**src/rtl/regfile_pkg.sv**
```systemverilog
// regfile_pkg: shared widths, issue-op encoding and issue-slot layout for the register-file access controller
package regfile_pkg;
    localparam int XLEN_DEF = 32;
    localparam int AW_DEF = 5;
    typedef enum logic [1:0] {OP_NONE, OP_WR, OP_RD} op_e;
    typedef struct packed {
        op_e                 op;
        logic [AW_DEF-1:0]   dr;
        logic [AW_DEF-1:0]   sa;
        logic [AW_DEF-1:0]   sb;
        logic [XLEN_DEF-1:0] data;
    } slot_t;
endpackage

```
**src/rtl/regfile_grant.sv**
```systemverilog
// regfile_grant: writeback-priority arbiter with a streak limit that forces a pending read through
module regfile_grant #(
    parameter int WB_STREAK_MAX = 4
) (
    input  logic CLK,
    input  logic RST,
    input  logic wb_valid,
    input  logic rd_valid,
    input  logic rd_busy,
    output logic wb_ready,
    output logic rd_ready,
    output logic wb_grant,
    output logic rd_grant
);
    logic [3:0] streak;
    logic rd_pend;
    logic force_rd;
    always_comb begin
        rd_pend  = rd_valid & !rd_busy;
        force_rd = rd_pend & (streak == 4'(WB_STREAK_MAX));
        wb_ready = !force_rd;
        wb_grant = wb_valid & wb_ready;
        rd_ready = !rd_busy & !wb_grant;
        rd_grant = rd_valid & rd_ready;
    end
    always_ff @(posedge CLK) begin
        if (RST || rd_grant || !rd_pend)
            streak <= '0;
        else if (wb_grant)
            streak <= streak + 4'd1;
    end
endmodule

```
**src/rtl/regfile_access_ctrl.sv**
```systemverilog
// regfile_access_ctrl: shares the single LD-controlled register-file port between writeback and operand reads.
// Optional REGFILE_X0_HARDWIRE_EN: drop writes to x0 and return zero for x0 operands.
module regfile_access_ctrl
    import regfile_pkg::*;
#(
    parameter int XLEN = XLEN_DEF,
    parameter int AW = AW_DEF,
    parameter int WB_STREAK_MAX = 4
) (
    input  logic            CLK,
    input  logic            RST,
    input  logic            wb_valid,
    output logic            wb_ready,
    input  logic [AW-1:0]   wb_rd,
    input  logic [XLEN-1:0] wb_data,
    input  logic            rd_valid,
    output logic            rd_ready,
    input  logic [AW-1:0]   rd_rs1,
    input  logic [AW-1:0]   rd_rs2,
    output logic            rsp_valid,
    input  logic            rsp_ready,
    output logic [XLEN-1:0] rsp_a,
    output logic [XLEN-1:0] rsp_b,
    output logic            rf_ld,
    output logic [AW-1:0]   rf_sa,
    output logic [AW-1:0]   rf_sb,
    output logic [AW-1:0]   rf_dr,
    output logic [XLEN-1:0] rf_din,
    input  logic [XLEN-1:0] rf_data_a,
    input  logic [XLEN-1:0] rf_data_b
);
    slot_t slot;
    slot_t slot_d;
    logic rd_busy;
    logic rsp_fire;
    logic busy_eff;
    logic wb_grant;
    logic rd_grant;
    logic wr_drop;
    logic iss_rd;
    logic cap;
    logic [XLEN-1:0] cap_a;
    logic [XLEN-1:0] cap_b;

    // the read slot frees in the handshake cycle so a new read can be granted alongside it
    assign rsp_fire = rsp_valid & rsp_ready;
    assign busy_eff = rd_busy & !rsp_fire;

    regfile_grant #(.WB_STREAK_MAX(WB_STREAK_MAX)) u_grant (
        .CLK      (CLK),
        .RST      (RST),
        .wb_valid (wb_valid),
        .rd_valid (rd_valid),
        .rd_busy  (busy_eff),
        .wb_ready (wb_ready),
        .rd_ready (rd_ready),
        .wb_grant (wb_grant),
        .rd_grant (rd_grant)
    );

`ifdef REGFILE_X0_HARDWIRE_EN
    logic za;
    logic zb;
    assign wr_drop = wb_rd == '0;
    always_ff @(posedge CLK) begin
        if (RST) begin
            za <= 1'b0;
            zb <= 1'b0;
        end else begin
            za <= rf_sa == '0;
            zb <= rf_sb == '0;
        end
    end
    assign cap_a = za ? '0 : rf_data_a;
    assign cap_b = zb ? '0 : rf_data_b;
`else
    assign wr_drop = 1'b0;
    assign cap_a = rf_data_a;
    assign cap_b = rf_data_b;
`endif

    always_comb begin
        slot_d.op   = wb_grant ? (wr_drop ? OP_NONE : OP_WR) : rd_grant ? OP_RD : OP_NONE;
        slot_d.dr   = wb_rd;
        slot_d.sa   = rd_rs1;
        slot_d.sb   = rd_rs2;
        slot_d.data = wb_data;
    end

    // accept -> slot -> rf_* drive -> rf samples -> capture; iss_rd/cap track a read down that pipe
    always_ff @(posedge CLK) begin
        if (RST) begin
            slot      <= '0;
            rf_ld     <= 1'b0;
            rf_sa     <= '0;
            rf_sb     <= '0;
            rf_dr     <= '0;
            rf_din    <= '0;
            iss_rd    <= 1'b0;
            cap       <= 1'b0;
            rd_busy   <= 1'b0;
            rsp_valid <= 1'b0;
            rsp_a     <= '0;
            rsp_b     <= '0;
        end else begin
            slot    <= slot_d;
            rf_ld   <= slot.op == OP_WR;
            rf_sa   <= slot.op == OP_RD ? slot.sa : '0;
            rf_sb   <= slot.op == OP_RD ? slot.sb : '0;
            if (slot.op == OP_WR) begin
                rf_dr  <= slot.dr;
                rf_din <= slot.data;
            end
            iss_rd  <= slot.op == OP_RD;
            cap     <= iss_rd;
            rd_busy <= rd_grant | busy_eff;
            if (cap) begin
                rsp_valid <= 1'b1;
                rsp_a     <= cap_a;
                rsp_b     <= cap_b;
            end else if (rsp_fire) begin
                rsp_valid <= 1'b0;
            end
        end
    end
endmodule

```
**config.mk**
```make
export PLATFORM = asap7
export DESIGN_NAME = regfile_access_ctrl
export DESIGN_NICKNAME = d
export VERILOG_FILES = /design/src/rtl/regfile_pkg.sv /design/src/rtl/regfile_grant.sv /design/src/rtl/regfile_access_ctrl.sv
export SDC_FILE = /design/constraint.sdc
export NUM_CORES = 1
export LEC_CHECK = 0
export BUFFER_PORTS_ARGS = -buffer_cell BUFx2_ASAP7_75t_R
export CAP_MARGIN = 20
export CORE_MARGIN = 1.2
export CORE_UTILIZATION = 40
export CORNER = TC
export CTS_CLUSTER_SIZE = 24
export DETAILED_ROUTE_END_ITERATION = 12
export PLACE_DENSITY = 0.66
export SETUP_SLACK_MARGIN = 50.0
export SLEW_MARGIN = 20
export SYNTH_ARGS = -nofsm -noshare
export SYNTH_HDL_FRONTEND = slang
export SYNTH_HIERARCHICAL = 1
export SYNTH_MINIMUM_KEEP_SIZE = 0
export SYNTH_SLANG_ARGS = --single-unit
```
**constraint.sdc**
```tcl
# times in ps, capacitances in fF
create_clock -name CLK -period 476 [get_ports CLK]
set_clock_uncertainty 15 [all_clocks]
set_input_delay 47.6 -clock CLK [delete_from_list [all_inputs] [get_ports CLK]]
set_output_delay 47.6 -clock CLK [all_outputs]
set_load 2 [all_outputs]
```
* Word level (Yosys, flattened, before mapping) *
Cells that the tools add are included.

operators by class
  eq/ne operators = 3
  $add $sub $neg = 1
  bitwise gates (word level) = 9
  muxes and demuxes = 4
  reductions and logical operators = 10

operators by type and width
  kind                                                                   number
  1-bit AND                                                              7
  1-bit logical NOT                                                      5
  4-bit by 1-bit adder with 4-bit output, second input constant          1
  4-bit by 3-bit equality test with 1-bit output, second input constant  1
  2-bit OR reduction                                                     2
  1-bit two-way mux                                                      3
  2-bit by 1-bit equality test with 1-bit output, second input constant  1
  2-bit equality test, second input constant                             1
  1-bit logical OR                                                       2
  2-bit two-way mux                                                      1
  2-bit nonzero test                                                     1
  1-bit NOT                                                              1
  1-bit OR                                                               1

storage, ports and cells
  register bits after elaboration = 169
  input bits = 116

* Depth between registers and ports, before layout *
Gate-level depths: netlist of run 1.

  depth in word-level cells = 13
  depth in mapped cells = 7
  gate-level depth less buffers = 6

* Cells and area by module *
Netlist of run 1, hierarchy kept.

modules (own cells, without submodules)
  module               sequential area each (µm²)  cells each  area an instance (µm²)  times used
  regfile_access_ctrl  48.114                      631         85.978                  1
  regfile_grant        1.166                       23          3.076                   1

* Least setup slack after synthesis of run 1 *
Ideal clock, no wire load.

  kind = flip-flop to flip-flop
  start = reg rsp_valid
  end = reg slot[48] (netlist bit)
  stages on the path, launching flop included = 8
  setup time = 20.3 ps
  required time = 440.7 ps
  arrival = 224.1 ps
  period minus slack after synthesis = 259.4 ps
  slack = 216.6 ps
  cell sequence = DFFHQNx1 INVx1 AOI21x1 OR5x1 BUFx6f AND2x2 INVx1 AND3x1

on the way
  longest elaborated chain between the ends = 12
  elaborated cells on any way between the ends = 13
  classes of those cells = mux (1); bitwise (7); reduce/logical (5)

ends and longest elaborated chain
  element                   line                        text
  start: declaration        regfile_access_ctrl.sv:20   output logic rsp_valid,
  start signal: assignment  regfile_access_ctrl.sv:102  rsp_valid <= 1'b0;
  start signal: assignment  regfile_access_ctrl.sv:118  rsp_valid <= 1'b1;
  start signal: assignment  regfile_access_ctrl.sv:122  rsp_valid <= 1'b0;
  1-bit AND *               regfile_access_ctrl.sv:46   assign rsp_fire = rsp_valid & rsp_ready;
  1-bit logical NOT *       regfile_access_ctrl.sv:47   assign busy_eff = rd_busy & !rsp_fire;
  1-bit AND *               regfile_access_ctrl.sv:47
  named net busy_eff        regfile_access_ctrl.sv:36   logic busy_eff;
  1-bit logical NOT *       regfile_grant.sv:19         rd_pend = rd_valid & !rd_busy;
  1-bit AND *               regfile_grant.sv:19
  1-bit AND *               regfile_grant.sv:20         force_rd = rd_pend & (streak == 4'(WB_STREAK_MAX));
  1-bit logical NOT *       regfile_grant.sv:21         wb_ready = !force_rd;
  named net wb_ready        regfile_access_ctrl.sv:13   output logic wb_ready,
  1-bit AND *               regfile_grant.sv:22         wb_grant = wb_valid & wb_ready;
  named net wb_grant        regfile_access_ctrl.sv:37   logic wb_grant;
  1-bit logical NOT         regfile_grant.sv:23         rd_ready = !rd_busy & !wb_grant;
  1-bit AND                 regfile_grant.sv:23
  1-bit AND                 regfile_grant.sv:24         rd_grant = rd_valid & rd_ready;
  2-bit two-way mux         regfile_access_ctrl.sv:83   slot_d.op = wb_grant ? (wr_drop ? OP_NONE : OP_WR) : rd_grant ? OP_RD : OP_NONE;
  end signal: assignment    regfile_access_ctrl.sv:106  slot <= slot_d;
  end: declaration          regfile_access_ctrl.sv:32   slot_t slot;

Mark *: on every way through the listed nets, which the timed path passes. The rest lies on a longest branch.
A chain may end at the register's enable or synchronous reset.

* Worst setup path after layout of run 1 *
  start = reg rsp_valid
  end = out rd_ready

on the way
  longest elaborated chain between the ends = 10

ends and longest elaborated chain
  element              line                                      text
  1-bit AND *          regfile_access_ctrl.sv:46
  1-bit logical NOT *  regfile_access_ctrl.sv:47
  1-bit AND *          regfile_access_ctrl.sv:47
  named net busy_eff   regfile_access_ctrl.sv:36
  1-bit logical NOT *  regfile_grant.sv:19, regfile_grant.sv:23
  1-bit AND            regfile_grant.sv:19
  1-bit AND            regfile_grant.sv:20
  1-bit logical NOT    regfile_grant.sv:21
  1-bit AND            regfile_grant.sv:22
  1-bit logical NOT    regfile_grant.sv:23
  1-bit AND *          regfile_grant.sv:23
  end: declaration     regfile_access_ctrl.sv:17                 output logic rd_ready,

Marks and branches as above.

==> reports/qor.yml, run 1 <==
status: "complete, no violations"
nets: 1190
clk_latency_ps: 83
grt_pass1_vias: 6302
hold_slack_ps: 4.35
yosysUniqueCellTypes: 28
num_vias: 6785
m2Wirelength_um: 812
synth_cells: 654
wl_m3_um: 907
cts_resized: 0
synthToLayoutAreaGrowth_pct: 42.5
cts_tree: "built"
dr.pass1.iters: 4
clock-sinks: 169
timing.final.crit_share: 0.757
ios: 231
core_um2: 217
cp.required_ps: 413
rows: 54
clock_path_buffers: 2
crit_top_cell: "AOI21x1"
ctsRootBufferMaster: "BUFx4"
final_area_um2: 127
wl_um: 2060
start_util: 0.411
cap_violations: 0
vdd_drop_max_mv: 2.70
hold_viol: 0
rsz0062_at_grt: "false"
dpl.hpwl_um: 1310
worstPathCellList: "INVx1 -> AOI21x1 -> OR5x1 -> AOI21x1 -> BUFx2"
yosysSeqAreaShare: 0.553
layout-drive-gt1-share: 0.653
syn_nets: 770
slew_violations: 0
ys_ff_latch: 169
place_area_um2: 105
final_cell_mix: "BUFx2, DFFHQNx1, INVx1"
gp_congestion: 0.513
diodes: 0
utilization: 0.586
path_clk_slew_ps: 16
grt_max_degree: 80
final_common_cell: "BUFx2"
setup_violations: 0
die_h_um: 17.3
grt_overflow_total: 0
cts_buffers: 17
p_per_area_mw_per_mm2: 7610
worstPathMaxFanout: 8
arrival_ps: 298
clock.fmax_mhz: 2770
tightest_slew_ps: 222
avgRoutedWirePerCell_um: 1.73
track_usage: 0.0802
slowest_stage: "OR5x1"
p_leak_nw: 126
vias_per_cell: 5.69
htreeDepth: 4
ys_warn_count: 33
start_kind: "flop"
crit_type: "flop to output port"
die_x_um: 17.3
dieArea_um2: 300
slew_headroom: 0.308
drtAntennaViolNets: 0
grt_pass1_wl_um: 3130
endpoint_kind: "output port"
fin_crit_ps: 360
synth_area_per_cell_um2: 0.136
port_buffers: 230
route.detailed.drc: 0
max_stage_delay_ps: 75
drtIter0Drc: 169
netlist_area_um2: 89.1
setup_tns_ps: 0
m4WireLength_um: 238
hold_path.class: "primary input to flop"
per-stage QoR:
step                      std cells  total power [mW]  setup WS, ps
final                          1193             0.966           116
after global routing           1193             0.989          99.6
after CTS                      1151             0.965           112
after detailed placement        954             0.529           170
after global placement          954             0.529           170
after floorplan                 654             0.502           217
layout make-up:
cell class	count	area [um2]
Timing Repair Buffer	443	32.5
Fill cell	1051	89.6
Multi-Input combinational cell	284	28.7
Clock buffer	26	5.83
Inverter	159	7.04
Clock inverter	4	0.408
Tap cell	108	3.15
Sequential cell	169	49.3
cells by family (layout without fill, tap and decap cells):
group / count (synthesis) / count (layout) / synth area share
and+or+nand+nor: 138 / 138 / 0.142
DFF: 169 / 169 / 0.553
xor gates and xnor gates: 2 / 2 / 0.00360
buffers and inverters: 201 / 632 / 0.124
AOI/OAI and AO/OA: 144 / 144 / 0.177
where the power goes:
group	internal, mW	switching [mW]
sequential	0.436	0.00482
clock	0.263	0.159
combinational	0.0624	0.0412
path summary, 6_finish.rpt:
check                    startpoint                      to  slack [ps]  depth (start not counted)
max          rsp_valid$_SDFFE_PP0P_                rd_ready         116                          5
min reg2reg     slot[36]$_SDFF_PP0_     rf_sb[4]$_SDFF_PP0_          34                          1
min                    rf_data_a[8]   rsp_a[8]$_SDFFE_PP0P_           4                          3
max reg2reg     slot[47]$_SDFF_PP0_  rf_din[7]$_SDFFE_PP0P_         164                          4
per-layer routing:
metal	share of wire	vias to the layer above	global-route usage
M5	0.050	0	0.0305
M6	0	0	0
M2	0.39	3369	0.184
M7	0	-	0
M3	0.44	428	0.147
M4	0.12	119	0.0339
M1	-	2869	-
state kept, by name, indices dropped and copies added (netlist names), 4 cells and up:
| name | count |
|---|---|
| u_grant/streak | 4 |
| rf_dr | 5 |
| rf_sb | 5 |
| rsp_a | 32 |
| slot | 49 |
| rf_sa | 5 |
| rf_din | 32 |
| rsp_b | 32 |
synth_stat cells, drive strengths merged:
| cell type | number | area [um2] |
|---|---|---|
| OA211 | 100 | 11.7 |
| DFFHQN | 169 | 49.3 |
| AOI211 | 1 | 0.175 |
| AND3 | 5 | 0.437 |
| NOR2 | 12 | 1.57 |
| BUF | 42 | 3.99 |
| OR2 | 63 | 5.51 |
| OA21 | 3 | 0.306 |
| AND4 | 2 | 0.219 |
| NAND2 | 2 | 0.175 |
| OR3 | 2 | 0.190 |
| XOR2 | 1 | 0.160 |
| INV | 159 | 7.04 |
| OR5 | 1 | 0.117 |
| AOI21 | 2 | 0.233 |
| OAI21 | 1 | 0.117 |
| XNOR2 | 1 | 0.160 |
| AO21 | 37 | 3.24 |
| AND2 | 51 | 4.46 |
timing repair:
item,in CTS,in global routing
setup buffers,0,0
endpoints found under the hold margin,82,42
hold buffers,167,42
worst max-delay path: cells and delay by family (launching register included):
kind,cells,cell delay [ps]
compound gates,2,43
flops,1,53
simple gates,1,75
buf+inv,2,42
Power figures use the tool's default switching activity.
==> run 2: changes to the inputs <==
Settings changed: ABC_AREA from default to 1, PLACE_DENSITY 0.66 to 0.65.
Clock period 476 ps to 340 ps, I/O delays scaled along.
==> run 2 against run 1 <==
  * Count of clock-buffer cells in the layout decreased by 1
  * Worst hold slack got worse by 0.24 ps
  * Critical endpoint unchanged
  * Critical path depth is 2 higher
  * Via count grew 18%
  * Register-to-register slack lost 100 ps
  * Synthesized cell count rose by 9.6%
  * Wire length up 13%
  * Final cell count is 19% higher
  * Sequential cell count did not move
  * Non-clock buffer count grew 159
  * Sequential power is 38% higher
  * Final area increased by 18%
==> reports/qor.yml, run 2 <==
timing.final.crit_share: 0.931
slew_headroom: 0.299
clock.fmax_mhz: 3160
ys_ff_latch: 169
synth_area_per_cell_um2: 0.140
dieArea_um2: 333
start_util: 0.407
p_leak_nw: 139
drtIter0Drc: 99
clock-sinks: 169
vias_per_cell: 5.65
synth_xor_area_frac: 0.00319
netlist_area_um2: 101
place_area_um2: 117
crit_top_cell: "OAI21x1"
port_buffers: 230
tightest_slew_ps: 224
dpl.hpwl_um: 1430
crit_type: "flop to output port"
clk_latency_ps: 84
syn_nets: 833
synth_most_common_cell: "DFFHQNx1"
p_per_area_mw_per_mm2: 9310
yosysUniqueCellTypes: 26
largest_reg_flops: 49
hold_path.class: "primary input to flop"
layout-drive-gt1-share: 0.538
ys.flop_type: "DFFHQNx1"
endpoint_kind: "output port"
r2r-start: "cap$_SDFF_PP0_"
start_kind: "flop"
hold_viol: 0
rsz0062_at_grt: "true"
worstPathCellList: "OAI21x1 -> INVx2 -> OR2x6 -> OAI21x1 -> INVx4 -> NOR2x2 -> BUFx6f"
slowest_stage: "DFFHQNx1"
die_x_um: 18.3
hp-start: "rf_data_b[11]"
drtAntennaViolNets: 0
wl_um: 2320
ys_async_sr_fraction: 0
yosysSeqAreaShare: 0.490
slew_violations: 0
synthToLayoutAreaGrowth_pct: 49.3
grt_overflow_total: 0
clock_path_buffers: 2
cts_tree: "built"
cts_buffers: 17
setup_violations: 0
ctsRootBufferMaster: "BUFx4"
num_vias: 7994
rows: 58
synth_cells: 717
nets: 1402
die_h_um: 18.3
synthAdderAreaFrac: 0
grt_pass1_wl_um: 3490
final_cell_mix: "BUFx2, INVx1, DFFHQNx1"
core_um2: 247
gp_congestion: 0.526
cp.required_ps: 291
setup_tns_ps: 0
htreeDepth: 4
seqCellArea_um2: 49.3
status: "complete, no violations"
ios: 231
avgRoutedWirePerCell_um: 1.64
synth_top_area_share: 0.490
synthTopCellsByCount: "DFFHQNx1, INVx1, AOI21x1, OAI21x1, AND2x2"
grt_pass1_vias: 7282
ys_warn_count: 33
crit_path_start: "rsp_valid$_SDFFE_PP0P_"
synth_comb_area_leader: "compound AO/OA/AOI/OAI gates"
top_register: "slot"
track_usage: 0.0801
fin_crit_ps: 317
final_area_um2: 150
final_common_cell: "BUFx2"
yosys.area_share.simple: 0.134
synth_compound_area_frac: 0.239
grt_max_degree: 53
ys_top_cells_by_area: "DFFHQNx1, AOI21x1, OAI21x1"
yosysTopAreaCell: "DFFHQNx1"
vdd_drop_max_mv: 4.23
multi_input_area_um2: 37.9
diodes: 0
arrival_ps: 268
route.detailed.drc: 0
worstPathMaxFanout: 2
nFillCells: 1183
dr.pass1.iters: 4
path_clk_slew_ps: 19
max_stage_delay_ps: 59
cap_violations: 0
-- run 2: cell count changes in the layout (fill, tap and decap cells not counted), moves of 7 or more --
| cell | delta |
|---|---|
| OR2x2 | -62 |
| BUFx2 | +139 |
| INVx1 | +11 |
| AND4x1 | +9 |
| AO21x1 | -37 |
| BUFx6f | +13 |
| NAND3x1 | +37 |
| NOR2x2 | -7 |
| OA211x2 | -100 |
| BUFx3 | +7 |
| OAI21x1 | +102 |
| AOI21x1 | +101 |
-- run 2: layout make-up --
| class | instances | area share |
|---|---|---|
| inverter | 173 | 0.0516 |
| multi-input combinational | 323 | 0.252 |
| tap | 116 | 0.0225 |
| sequential | 169 | 0.329 |
| clock inverter | 7 | 0.00738 |
| clock buffer | 25 | 0.0375 |
| timing repair buffer | 602 | 0.300 |
-- run 2: worst paths after layout --
| path | to | slack [ps] | depth (start not counted) |
|---|---|---|---|
| max | rd_ready | 23 | 7 |
| min | rsp_b[11]$_SDFFE_PP0P_ | 4 | 6 |
| max reg2reg | rsp_b[4]$_SDFFE_PP0P_ | 61 | 5 |
| min reg2reg | cap$_SDFF_PP0_ | 32 | 1 |
-- run 2: timing repair --
action,in CTS,in global routing
gates resized for setup,5,0
hold buffers,214,136
setup endpoints to repair,2,2
pin swaps,4,0
endpoints found under the hold margin,119,53
setup buffers,7,1
-- run 2: metrics by stage --
stage / hold slack (ps) / power, mW / setup WS [ps] / utilization / std cells
after global placement: 33.0 / 0.745 / 61.1 / 0.474 / 1025
final: 4.11 / 1.40 / 23.4 / 0.608 / 1415
after global routing: -0.185 / 1.43 / 10.6 / 0.608 / 1415
after floorplan: 25.0 / 0.713 / 75.9 / - / 717
after detailed placement: 33.1 / 0.746 / 57.9 / 0.474 / 1025
after CTS: -47.0 / 1.38 / 28.2 / 0.568 / 1278
-- run 2: where the power goes --
| part | internal, mW | switching [mW] | leakage, nW |
|---|---|---|---|
| Sequential | 0.604 | 0.00584 | 37.7 |
| Combinational | 0.102 | 0.0847 | 91.4 |
| Clock | 0.360 | 0.240 | 9.39 |
-- run 2: logic make-up (layout without fill, tap and decap cells) --
family,Yosys count,after routing
AOI/OAI and AO/OA,206,206
and+or+nand+nor,115,115
xor gates and xnor gates,2,2
DFF,169,169
buffers and inverters,225,807
-- run 2: layer usage --
metal	global-route usage	part of all wire	wire length (um)	vias to the layer above
M3	0.157	0.51	1180	394
M6	0	0	0	0
M2	0.155	0.34	794	4076
M7	0	0	0	-
M4	0.0316	0.075	173	177
M1	-	-	-	3347
M5	0.0504	0.074	172	0
-- run 2: critical path: cells and delay by family (launching register included) --
kind / cells / cell delay (ps)
AO/OA/AOI/OAI: 2 / 44
buffers and inverters: 3 / 41
flip-flops: 1 / 59
AND/OR/NAND/NOR: 2 / 37
==> run 3: changes to the inputs <==
Settings changed: CORE_UTILIZATION 40 to 53, PLACE_DENSITY 0.65 to 0.8.
==> run 3 against run 2 <==
  * Worst setup slack gained 1.5 ps
  * Global-route usage grew 2.4 points
  * Critical path depth is the same
  * Sequential cell count is the same
  * First-iteration DRC count grew 110%
  * Sequential power is essentially flat
  * Combinational power grew 3%
  * Worst hold slack lost 1.9 ps
  * Clock power grew 14%
  * Fmax grew 0.48%
  * Final cell count shrank 0.71%
  * Critical path type unchanged
  * Largest cell class unchanged
  * Highest routed layer unchanged
==> reports/qor.yml, run 3 (synthesized netlist as in run 2, its figures left out) <==
slew_headroom: 0.256
slowest_stage: "DFFHQNx1"
grt_overflow_total: 0
holdPathStages: 5
arrival_ps: 266
layout-drive-gt1-share: 0.540
top_register: "slot"
totalPowerFinal_mw: 1.49
crit_type: "flop to output port"
die_h_um: 16.2
vias_per_cell: 6.01
start_util: 0.543
worstPathMaxFanout: 2
dr.pass1.iters: 4
grt_pass1_vias: 7317
max_stage_delay_ps: 56
htreeDepth: 4
avgRoutedWirePerCell_um: 1.89
hold_path.class: "primary input to flop"
rsz0062_at_grt: "true"
nets: 1408
ctsRootBufferMaster: "BUFx4"
nFillCells: 649
die_x_um: 16.2
setup_tns_ps: 0
cp.required_ps: 291
port_buffers: 230
slew_violations: 0
synthToLayoutAreaGrowth_pct: 50.0
dp_cells: 1007
endpoint_kind: "output port"
hold_end: "rsp_valid$_SDFFE_PP0P_"
status: "complete, no violations"
drtIter0Drc: 207
rr_worst_depth: 3
cts_buffers: 17
tightest_slew_ps: 238
busiest_layer: "M2"
crit_top_cell: "OAI21x1"
worstPathCellList: "OAI21x1 -> INVx2 -> OR2x6 -> OAI21x1 -> INVx4 -> NOR2x2 -> BUFx6f"
final_cell_mix: "BUFx2, INVx1, DFFHQNx1"
largest_reg_flops: 49
seqCellArea_um2: 49.3
core_um2: 185
path_clk_slew_ps: 17
num_vias: 8442
cts_tree: "built"
dpl.hpwl_um: 1370
p_leak_nw: 139
r2r-start: "slot[47]$_SDFF_PP0_"
wl_um: 2650
reg2reg_to: "rf_din[31]$_SDFFE_PP0P_"
use_m3: 0.212
hp-start: "RST"
clock_path_buffers: 2
multi_input_area_um2: 37.9
p_per_area_mw_per_mm2: 9870
diodes: 0
clock.fmax_mhz: 3170
rows: 50
vdd_drop_max_mv: 4.58
gp_congestion: 0.544
grt_pass1_wl_um: 3510
grt_max_degree: 101
fin_crit_ps: 315
hold_slack_ps: 2.23
track_usage: 0.104
use_m2: 0.213
clk_latency_ps: 88
dieArea_um2: 262
start_kind: "flop"
clock-sinks: 169
fin_cells: 1405
hold_viol: 0
cap_violations: 0
ios: 231
use_m4: 0.0435
timing.final.crit_share: 0.927
drtAntennaViolNets: 0
r2r_setup_slack_ps: 79
setup_violations: 0
final_common_cell: "BUFx2"
route.detailed.drc: 0
run 3: cell types whose count changed in the layout (fill, tap and decap cells not counted):
cell / delta
BUFx10: +1
BUFx2: +7
BUFx24: +3
BUFx3: +3
BUFx4f: -1
BUFx6f: -5
INVx3: +1
INVx5: -2
INVx6: -1
run 3: per-stage QoR:
stage | util | setup WS [ps] | instance area [um2]
floorplan | - | 75.9 | 101
global placement | 0.627 | 61.0 | 116
detailed placement | 0.627 | 58.1 | 116
CTS | 0.755 | 28.7 | 140
global route | 0.815 | 14.1 | 151
finish | 0.815 | 24.9 | 151
run 3: power breakdown:
part	total [mW]	switching, mW	internal, mW
Clock	0.686	0.239	0.447
Combinational	0.193	0.0893	0.104
Sequential	0.610	0.00598	0.604
Total	1.49	0.334	1.16
run 3: final cells by class:
type	instances	area share
flip-flops and latches	169	0.327
repair buffers	608	0.300
multi-input cells	323	0.251
inverters	173	0.0513
clock buffers	27	0.0461
well taps	100	0.0193
clock inverters	5	0.00570
run 3: repair_timing:
item | 4_1_cts | 5_1_grt
setup buffers | 5 | 3
hold buffers | 211 | 147
pin swaps | 3 | 1
setup endpoints to repair | 2 | 2
gates resized for setup | 3 | 2
hold endpoints to repair | 119 | 63
run 3: critical path: cells and delay by family, from the launching register on:
kind / cells / cell delay [ps]
buf+inv: 3 / 40
simple gates: 2 / 38
flops: 1 / 56
compound gates: 2 / 43
run 3: worst max-delay path by stage:
stage | start | end | slack, ps | cells past startpoint
2_1_floorplan | rsp_valid$_SDFFE_PP0P_ | slot[48]$_SDFF_PP0_ | 76 | 7
3_3_place_gp | rsp_ready | rd_ready | 61 | 9
3_5_place_dp | rsp_ready | rd_ready | 58 | 9
4_1_cts | rsp_valid$_SDFFE_PP0P_ | rd_ready | 29 | 7
5_1_grt | rsp_valid$_SDFFE_PP0P_ | rd_ready | 14 | 7
6_report | rsp_valid$_SDFFE_PP0P_ | rd_ready | 25 | 7
run 3: metal layers:
layer,vias to the layer above,routed length (um)
M6,0,0
M3,551,1370
M1,3359,-
M4,126,307
M5,0,133
M2,4406,839
M7,-,0
